$ cat src/rtl/prog_loader.sv
// prog_loader: boot-time instruction-memory loader.
// Takes a length-prefixed byte stream (16-bit word count, then 4*N bytes,
// little-endian words). It writes each assembled word into instruction
// memory and keeps the core in reset until the final write has been issued.
module prog_loader #(
  parameter int ADDR_W  = 10,
  parameter int TIMEOUT = 1024
) (
  input  logic        clk,
  input  logic        reset_s,
  input  logic        start,
  input  logic        byte_valid,
  input  logic [7:0]  byte_data,
  output logic        byte_ready,
  output logic        imem_wr_en,
  output logic [31:0] imem_wr_addr,
  output logic [31:0] imem_wr_data,
  output logic        core_reset,
  output logic        done,
  output logic        err
);

  localparam int               CNT_W   = $clog2(TIMEOUT + 1);
  localparam logic [CNT_W-1:0] TO_LAST = CNT_W'(TIMEOUT - 1);
  // DEPTH kept at 17 bits so that a full 2^16-word memory is still representable.
  localparam logic [16:0]      DEPTH_W = 17'd1 << ADDR_W;

  typedef enum logic [2:0] {
    S_IDLE   = 3'd0,
    S_LEN_LO = 3'd1,
    S_LEN_HI = 3'd2,
    S_WORD   = 3'd3,
    S_FLUSH  = 3'd4,
    S_RUN    = 3'd5,
    S_ERR    = 3'd6
  } state_t;

  state_t            r_state;
  state_t            w_state_nxt;
  logic [7:0]        r_len_lo;
  logic [15:0]       r_len;
  // One extra bit so a load of exactly DEPTH words never wraps the index.
  logic [ADDR_W:0]   r_widx;
  logic [1:0]        r_bidx;
  // Holds bytes 0..2 of the word in flight; byte 3 comes straight off the bus.
  logic [23:0]       r_asm;
  logic [CNT_W-1:0]  r_to_cnt;

  logic              w_xfer;
  logic              w_to_hit;
  logic              w_len_bad;
  logic              w_last_word;
  logic              w_word_end;
  logic [15:0]       w_len_in;

  // byte_ready decoded directly from the state: only the three stream-consuming states accept.
  always_comb begin
    byte_ready = 1'b0;
    case (r_state)
      S_LEN_LO: byte_ready = 1'b1;
      S_LEN_HI: byte_ready = 1'b1;
      S_WORD:   byte_ready = 1'b1;
      default:  byte_ready = 1'b0;
    endcase
  end

  assign w_xfer      = byte_valid & byte_ready;
  assign w_len_in    = {byte_data, r_len_lo};
  assign w_len_bad   = (w_len_in == 16'd0) || ({1'b0, w_len_in} > DEPTH_W);
  assign w_word_end  = (r_bidx == 2'd3);
  assign w_last_word = (({{(16 - ADDR_W){1'b0}}, r_widx} + 17'd1) == {1'b0, r_len});
  // The stall limit is reached on the TIMEOUT-th consecutive idle cycle.
  assign w_to_hit    = byte_ready && !w_xfer && (r_to_cnt == TO_LAST);

  // State register.
  always_ff @(posedge clk or posedge reset_s) begin
    if (reset_s) begin
      r_state <= S_IDLE;
    end else begin
      r_state <= w_state_nxt;
    end
  end

  // Next-state logic: stream parsing, length validation, stall timeout.
  always_comb begin
    w_state_nxt = r_state;
    case (r_state)
      S_IDLE: begin
        if (start) begin
          w_state_nxt = S_LEN_LO;
        end else begin
          w_state_nxt = S_IDLE;
        end
      end
      S_LEN_LO: begin
        if (w_xfer) begin
          w_state_nxt = S_LEN_HI;
        end else if (w_to_hit) begin
          w_state_nxt = S_ERR;
        end else begin
          w_state_nxt = S_LEN_LO;
        end
      end
      S_LEN_HI: begin
        if (w_xfer) begin
          if (w_len_bad) begin
            w_state_nxt = S_ERR;
          end else begin
            w_state_nxt = S_WORD;
          end
        end else if (w_to_hit) begin
          w_state_nxt = S_ERR;
        end else begin
          w_state_nxt = S_LEN_HI;
        end
      end
      S_WORD: begin
        if (w_xfer) begin
          if (w_word_end && w_last_word) begin
            w_state_nxt = S_FLUSH;
          end else begin
            w_state_nxt = S_WORD;
          end
        end else if (w_to_hit) begin
          w_state_nxt = S_ERR;
        end else begin
          w_state_nxt = S_WORD;
        end
      end
      S_FLUSH: begin
        w_state_nxt = S_RUN;
      end
      S_RUN: begin
        if (start) begin
          w_state_nxt = S_LEN_LO;
        end else begin
          w_state_nxt = S_RUN;
        end
      end
      S_ERR: begin
        if (start) begin
          w_state_nxt = S_LEN_LO;
        end else begin
          w_state_nxt = S_ERR;
        end
      end
      default: begin
        w_state_nxt = S_IDLE;
      end
    endcase
  end

  // Datapath and registered outputs: word assembly, write strobe, core reset, status flags.
  always_ff @(posedge clk or posedge reset_s) begin
    if (reset_s) begin
      r_len_lo     <= 8'd0;
      r_len        <= 16'd0;
      r_widx       <= '0;
      r_bidx       <= 2'd0;
      r_asm        <= 24'd0;
      r_to_cnt     <= '0;
      imem_wr_en   <= 1'b0;
      imem_wr_addr <= 32'd0;
      imem_wr_data <= 32'd0;
      core_reset   <= 1'b1;
      done         <= 1'b0;
      err          <= 1'b0;
    end else begin
      imem_wr_en <= 1'b0;

      // Idle-cycle counter; idle outside the accepting states, restarts on every byte.
      if (!byte_ready || w_xfer) begin
        r_to_cnt <= '0;
      end else begin
        r_to_cnt <= r_to_cnt + CNT_W'(1);
      end

      case (r_state)
        S_LEN_LO: begin
          if (w_xfer) begin
            r_len_lo <= byte_data;
          end
        end
        S_LEN_HI: begin
          if (w_xfer) begin
            r_len  <= w_len_in;
            r_widx <= '0;
            r_bidx <= 2'd0;
          end
        end
        S_WORD: begin
          if (w_xfer) begin
            r_asm  <= {byte_data, r_asm[23:8]};
            r_bidx <= r_bidx + 2'd1;
            if (w_word_end) begin
              imem_wr_en   <= 1'b1;
              imem_wr_addr <= {{(32 - ADDR_W){1'b0}}, r_widx[ADDR_W-1:0]};
              imem_wr_data <= {byte_data, r_asm};
              r_widx       <= r_widx + (ADDR_W + 1)'(1);
            end
          end
        end
        S_FLUSH: begin
          // Final write was strobed in this cycle; release the core on the next edge.
          core_reset <= 1'b0;
          done       <= 1'b1;
        end
        S_RUN: begin
          if (start) begin
            core_reset <= 1'b1;
            done       <= 1'b0;
          end
        end
        S_ERR: begin
          if (start) begin
            err <= 1'b0;
          end
        end
        default: begin
        end
      endcase

      if ((w_state_nxt == S_ERR) && (r_state != S_ERR)) begin
        err <= 1'b1;
      end
    end
  end

endmodule

$ cat config.mk
export PLATFORM = ihp-sg13g2
export DESIGN_NAME = prog_loader
export DESIGN_NICKNAME = d
export VERILOG_FILES = /design/src/rtl/prog_loader.sv
export SDC_FILE = /design/constraint.sdc
export NUM_CORES = 1
export LEC_CHECK = 0
export ABC_AREA = 1
export BUFFER_PORTS_ARGS = -buffer_cell sg13g2_buf_2
export CORE_MARGIN = 20
export CORE_UTILIZATION = 50
export CTS_BUF_LIST = sg13g2_buf_8 sg13g2_buf_16
export CTS_CLUSTER_DIAMETER = 40
export CTS_CLUSTER_SIZE = 5
export DETAILED_ROUTE_END_ITERATION = 8
export PLACE_DENSITY = 0.73
export SLEW_MARGIN = 30
export SYNTH_ARGS = -nofsm -noshare
export SYNTH_HDL_FRONTEND = slang
export SYNTH_SLANG_ARGS = --single-unit
$ cat constraint.sdc
create_clock -name clk -period 7.2 [get_ports clk]
set_input_delay 0.36 -clock clk [delete_from_list [all_inputs] [get_ports clk]]
set_output_delay 0.36 -clock clk [all_outputs]
set_load 0.1 [all_outputs]
==> results.md, run 1 <==
* Die X at 179 um
* Vias in the first global route at 4238
* CP Max Fanout at 8
* Clk slew on worst S/H paths at 0.02 ns
* Grt ovf at 0
* DR WL Metal3 at 7760 um
* Final Cycle Share at 0.294
* Max-slew violation count at 0
* R2R Setup Slk at 5.08 ns
* P_sw at 1.04 mW
* Fillcell total at 935
* CTS tree: built
* Area post-placement at 10400 um^2
* Endpoints failing setup at 0
* Starting DRT DRC Count at 137
* Internal at 2.14 mW
* Metal4 WL post-DR at 331 um
* Status: complete, but fails checks
* Hpwl dp at 12700 um
* Min-Delay Endpoint: r_asm[23]$_DFFE_PP0P_
* Most common cell in the synthesized netlist: dfrbpq_1
* Hold WS at 0.191 ns
* Synth cell count leaders: dfrbpq_1, nor2_1, inv_1, nand2_1
* I/O Pins at 81
* Xor and xnor fraction of the mapped netlist area at 0.0194
* Clock Latency Late Sink at 0.36 ns
* CP endpoint kind: flip-flop
* Diode count at 0
* Resized cells post-CTS at 0
* H-tree depth at 5
* Max-cap viol count at 0
* Synth Register Bits at 121
* Initial antenna violation count at 0
* Fin util at 0.630
* Area contributors post-synth: dfrbpq_1, nor2_1, nand2_1
* Failing checks: max-fanout violations
* Core ar. at 18900 um^2
* Hold Crit Class: primary input to flip-flop
* Synth warn at 1
* N_taps at 0
* Worst clock skew at 0.00965 ns
* Row Count at 36
* P&R area growth vs syn at 22.7%
* Routability cong. at 0.524
* Min cycle time layout at 2.12 ns
* Port Buffers at 58
* Post-route DRC at 0
* Largest net degree at the start of global routing at 17
* Drt first pass iters at 4
* WL Metal2 at 9010 um
* Clock Root Buffer: buf_8
* R2R depth at 14
* Pre-CTS WS at 5.10 ns
* WL final at 17100 um
* Share of power burned in registers at 0.434
* Multi-input logic area at 3000 um^2
* Reg2reg start: r_state[0]$_DFF_PP0_
* CTS Buf Count at 49
* Ys flop type: dfrbpq_1
* Synth cell types at 27
* Uppermost routed layer: Metal4
* Clock Path Buffers at 3
* Chip Height at 179 um
* Sequential Area at 5930 um^2
* Max-slew headroom at 0.863
* Hold depth at 3
* Max-fanout violation count at 1
* Combinational share of power at 0.278
* Compound-gate portion of the synthesized area at 0.0995
* Syn Inst Count at 591
* Fmax at 0.473 GHz
* Sequential area share after synthesis at 0.610
* Post-synth top area cell: dfrbpq_1
* Avg WL per Cell at 23.5 um
* Clock network power share at 0.288
* First-pass GRT wire length at 27100 um
* Setup slack after layout at 5.08 ns
* Mean post-synth cell area at 16.4 um^2
* Leak at 526 nW
* Startpoint types: flip-flop
* Nets at 734
* Remaining antenna violation count after routing at 0
* Critical Path AT at 2.35 ns
* Unrepaired setup endpoints after global routing: no
* Largest family of logic cells by synthesized area: simple AND/OR/NAND/NOR gates
* Total number of vias at 4134
* Hold_sp: byte_data[7]
* Fin. Hold Viols at 0
* Post-synthesis mux area share at 0.00747
* Hold buffer count at cts at 0
* Crit path required time at 7.43 ns
* Vias per Instance at 5.69
* Design area at 11900 um^2
* Share of layout cells above drive strength 1 at 0.169
* Initial cell density of the core at 0.513
* Worst slew pin tran at 0.344 ns
* Area of the mapped netlist at 9720 um^2
* Crit path kind: flip-flop to flip-flop
* Post-CTS setup buffers at 0
* Sw Ratio at 0.326
* Worst r2r dst: imem_wr_data[17]$_DFFE_PP0P_
* DIE AREA at 32200 um^2
* PwrDens at 266 nW/um^2
* Top cell type's share of synthesized area at 0.610
* Simple-gate area share of the yosys netlist at 0.182
* Max rail drop VDD at 0.00208 V
* Clk sinks at 121
* Total negative slack at 0 ns
* Gr usage total at 0.0740
==> power by group through the flow <==
stage	clock (mW)	sequential, mW	combinational, mW
2_1_floorplan	0	1.77	0.306
3_3_place_gp	0	1.38	0.874
3_5_place_dp	0	1.38	0.887
4_1_cts	0.922	1.38	0.893
5_1_grt	0.956	1.40	0.943
6_report	0.914	1.38	0.884
==> critical path: stages (launching register included) <==
cell	delay, ns
dfrbpq_1	0.23
inv_1	0.07
nor2_1	0.06
inv_1	0.06
nor2_1	0.15
inv_1	0.06
nor2_1	0.12
inv_1	0.07
nor2_1	0.28
buf_1	0.20
buf_1	0.19
buf_1	0.18
buf_1	0.18
nor2_1	0.06
a21oi_1	0.07
==> final cells by class <==
cell class                      instances  area share
Sequential cell                       121       0.497
Multi-Input combinational cell        343       0.251
Clock buffer                           49       0.126
Timing Repair Buffer                  104      0.0721
Inverter                               81      0.0370
Tie cell                               22      0.0134
Clock inverter                          7     0.00319
==> kinds of logic (layout without fill, tap and decap cells) <==
| kind of cell | Yosys count | count (layout) |
|---|---|---|
| AOI/OAI and AO/OA | 106 | 106 |
| buffers and inverters | 126 | 241 |
| and+or+nand+nor | 220 | 220 |
| muxes | 4 | 4 |
| DFF | 121 | 121 |
| other | 1 | 22 |
| xor gates and xnor gates | 13 | 13 |
==> metal layers <==
metal / vias to the layer above / GRT usage
Metal5: - / 0
Metal1: 2203 / -
Metal2: 1865 / 0.178
Metal4: 0 / 0.000426
Metal3: 66 / 0.123
==> stage by stage <==
| stage | std cells | total power, mW |
|---|---|---|
| after floorplan | 612 | 2.08 |
| after global placement | 671 | 2.25 |
| after detailed placement | 671 | 2.27 |
| after CTS | 727 | 3.20 |
| after global routing | 727 | 3.30 |
| final | 727 | 3.18 |
==> layout by cell type (no fill, tap or decap), types with 8 or more instances in the layout <==
| cell | synthesis | routed |
|---|---|---|
| a21oi_1 | 52 | 52 |
| buf_1 | 43 | 46 |
| buf_16 | 0 | 16 |
| buf_2 | 1 | 58 |
| buf_8 | 1 | 33 |
| dfrbpq_1 | 121 | 121 |
| inv_1 | 81 | 88 |
| nand2_1 | 76 | 76 |
| nand2_2 | 8 | 8 |
| nand3_1 | 14 | 14 |
| nor2_1 | 86 | 86 |
| nor3_1 | 17 | 17 |
| o21ai_1 | 52 | 52 |
| tielo | 1 | 22 |
| xnor2_1 | 12 | 12 |
==> worst max path at each step <==
| stage | to | depth (start not counted) | startpoint |
|---|---|---|---|
| floorplan | core_reset$_DFFE_PP1P_ | 1 | reset_s |
| global placement | imem_wr_data[22]$_DFFE_PP0P_ | 14 | r_state[0]$_DFF_PP0_ |
| detailed placement | imem_wr_data[17]$_DFFE_PP0P_ | 14 | r_state[0]$_DFF_PP0_ |
| CTS | imem_wr_data[17]$_DFFE_PP0P_ | 14 | r_state[0]$_DFF_PP0_ |
| global route | imem_wr_data[17]$_DFFE_PP0P_ | 14 | r_state[0]$_DFF_PP0_ |
| finish | imem_wr_data[17]$_DFFE_PP0P_ | 14 | r_state[0]$_DFF_PP0_ |
==> flip-flops by register name, indices dropped and copies added (netlist names) <==
register	flops
r_to_cnt	11
imem_wr_en	1
r_len	16
done	1
r_len_lo	8
r_state	3
r_asm	24
r_bidx	2
err	1
r_widx	11
core_reset	1
imem_wr_data	32
imem_wr_addr	10
(Power assumes the default switching activity.)
==> run 2: changes to the inputs <==
- clock period: 7.2 -> 2.1 ns (I/O delays scaled with it)
==> results.md, run 2 (synthesis gave the netlist of run 1 again) <==
* Status: complete, but fails checks
* Failing checks: max-fanout violations
* Gr usage total at 0.0776 (+0.00361)
* Crit path kind: flip-flop to flip-flop
* Clock Root Buffer: buf_8
* Total negative slack at 0 ns (unchanged)
* Clk sinks at 121 (unchanged)
* Top flop regs: imem_wr_data (32), r_asm (24), r_len (16)
* GR Layer Usage Metal3 at 0.124 (+0.000330)
* Remaining antenna violation count after routing at 0 (unchanged)
* H-tree depth at 5 (unchanged)
* Share of layout cells above drive strength 1 at 0.169 (about the same)
* Initial antenna violation count at 0 (unchanged)
* Starting DRT DRC Count at 165 (+20%)
* Routability cong. at 0.523 (about the same)
* DIE AREA at 32200 um^2 (unchanged)
* Fin. Hold Viols at 0 (unchanged)
* Max rail drop VDD at 0.0192 V (+820%)
* Startpoint types: flip-flop
* Max reg flops at 32 (unchanged)
* Biggest register: imem_wr_data
* First-pass GRT wire length at 28200 um (+4.2%)
* Vias in the first global route at 4461 (+5.3%)
* GR Util Metal2 at 0.194 (+0.0161)
* Core ar. at 18900 um^2 (unchanged)
* Metal4 usage at 0.000426 (unchanged)
* Worst slew pin tran at 0.264 ns (-0.0791 ns)
* Area post-placement at 10400 um^2 (+0.61%)
* Chip Height at 179 um (unchanged)
* Critical Path AT at 2.00 ns (-0.35 ns)
* Worst setup path start: r_widx[0]$_DFFE_PP0P_
* Clock Latency Late Sink at 0.36 ns (about the same)
* Crit path required time at 2.34 ns (-5.09 ns)
* Worst clock skew at 0.00476 ns (-0.00488 ns)
* Row Count at 36 (unchanged)
* Commonest non-fill, non-tap cells in the layout: dfrbpq_1, inv_1, nor2_1, nand2_1, buf_2
* Post-CTS setup buffers at 0 (unchanged)
* Die X at 179 um (unchanged)
* Max-fanout violation count at 1 (unchanged)
* Drt first pass iters at 4 (unchanged)
* Busiest grt layer: Metal2
* Unrepaired setup endpoints after global routing: no
* Clk slew on worst S/H paths at 0.02 ns (about the same)
* Max-cap viol count at 0 (unchanged)
* Endpoints failing setup at 0 (unchanged)
* Min cycle time layout at 1.76 ns (-0.354 ns)
* Max-slew violation count at 0 (unchanged)
* WL final at 17900 um (+4.9%)
* Diode count at 0 (unchanged)
* Nets at 752 (+2.5%)
* Grt ovf at 0 (unchanged)
* PwrDens at 899 nW/um^2 (+240%)
* Reg2reg start: r_widx[0]$_DFFE_PP0P_
* N_taps at 0 (unchanged)
* CP endpoint kind: flip-flop
* Total number of vias at 4277 (+3.5%)
* Resized cells post-CTS at 0 (unchanged)
* Initial cell density of the core at 0.513 (unchanged)
* CTS tree: built
* Vias per Instance at 5.74 (+0.96%)
* Design area at 12200 um^2 (+1.9%)
* Commonest non-fill, non-tap cell in the layout: dfrbpq_1
* I/O Pins at 81 (unchanged)
* Hold Crit Class: primary input to flip-flop
* CTS Buf Count at 49 (unchanged)
* Avg WL per Cell at 24.1 um (+2.4%)
* P&R area growth vs syn at 25.1%
* Max-slew headroom at 0.895 (+0.0315)
* Hold_sp: start
* Clock Path Buffers at 3 (unchanged)
* Post-route DRC at 0 (unchanged)
* Fmax at 0.568 GHz (+20%)
* Hpwl dp at 13400 um (+5.1%)
* Leak at 517 nW (-1.8%)
* Largest net degree at the start of global routing at 17 (unchanged)
* CP Max Fanout at 6 (-2)
* Port Buffers at 58 (unchanged)
* Final Cycle Share at 0.839 (+0.545)
## run 2: cell types whose count changed in the layout (fill, tap and decap cells not counted)
| cell | change |
|---|---|
| dlygate4sd3_1 | +10 |
| inv_1 | -1 |
| inv_2 | +1 |
| buf_2 | +2 |
| buf_1 | +6 |
## run 2: metrics by stage
step | std cells | setup WS (ns) | hold slack (ns) | power (mW) | utilization
2_1_floorplan | 612 | 0.397 | 0.204 | 7.12 | -
3_3_place_gp | 679 | 0.453 | 0.259 | 7.72 | 0.552
3_5_place_dp | 679 | 0.369 | 0.271 | 7.79 | 0.552
4_1_cts | 745 | 0.359 | 0.0333 | 11.0 | 0.642
5_1_grt | 745 | 0.152 | 0.0404 | 11.3 | 0.642
6_report | 745 | 0.339 | 0.0513 | 10.9 | 0.642
## run 2: path summary, 6_finish.rpt
check | slack (ns) | cells past startpoint | to
max in group asynchronous | 0.99 | 6 | r_asm[7]$_DFFE_PP0P_
min | 0.05 | 4 | core_reset$_DFFE_PP1P_
min in group asynchronous | 0.38 | 3 | r_asm[18]$_DFFE_PP0P_
max | 0.34 | 14 | err$_DFFE_PP0P_
min reg2reg | 0.28 | 1 | r_to_cnt[0]$_DFF_PP0_
max reg2reg | 0.34 | 14 | err$_DFFE_PP0P_
## run 2: final cells by class
type                    count  area, um^2
fillers                   912        6790
multi-input cells         343        3000
clock buffers              49        1500
tie cells                  22         160
clock inverters             7        38.1
inverters                  81         443
repair buffers            122        1090
flip-flops and latches    121        5930
## run 2: report_power, final
part	internal (mW)	switching, mW	total [mW]
Clock	2.26	0.883	3.15
Combinational	0.688	2.38	3.07
Sequential	4.40	0.315	4.71
Total	7.35	3.58	10.9
## run 2: timing repair
| action | 4_1_cts | 5_1_grt |
|---|---|---|
| setup endpoints to repair | 0 | 0 |
| hold buffers | 10 | 0 |
| endpoints found under the hold margin | 28 | 0 |
## run 2: worst max-delay path, stage by stage, from the launching register on
cell,delay [ns]
dfrbpq_1,0.25
nand2_2,0.08
nor3_2,0.14
nand3_1,0.23
nor2_2,0.12
nand3_1,0.15
nand2_1,0.10
nand2_1,0.07
nand2_2,0.04
nand3_1,0.09
nor2_2,0.09
nand3_1,0.09
nand2_2,0.05
nand3_1,0.09
nand2_1,0.05
## run 2: routing by layer
layer	routed length (um)	vias up
Metal4	341	0
Metal5	0	-
Metal1	-	2230
Metal3	8000	77
Metal2	9600	1970
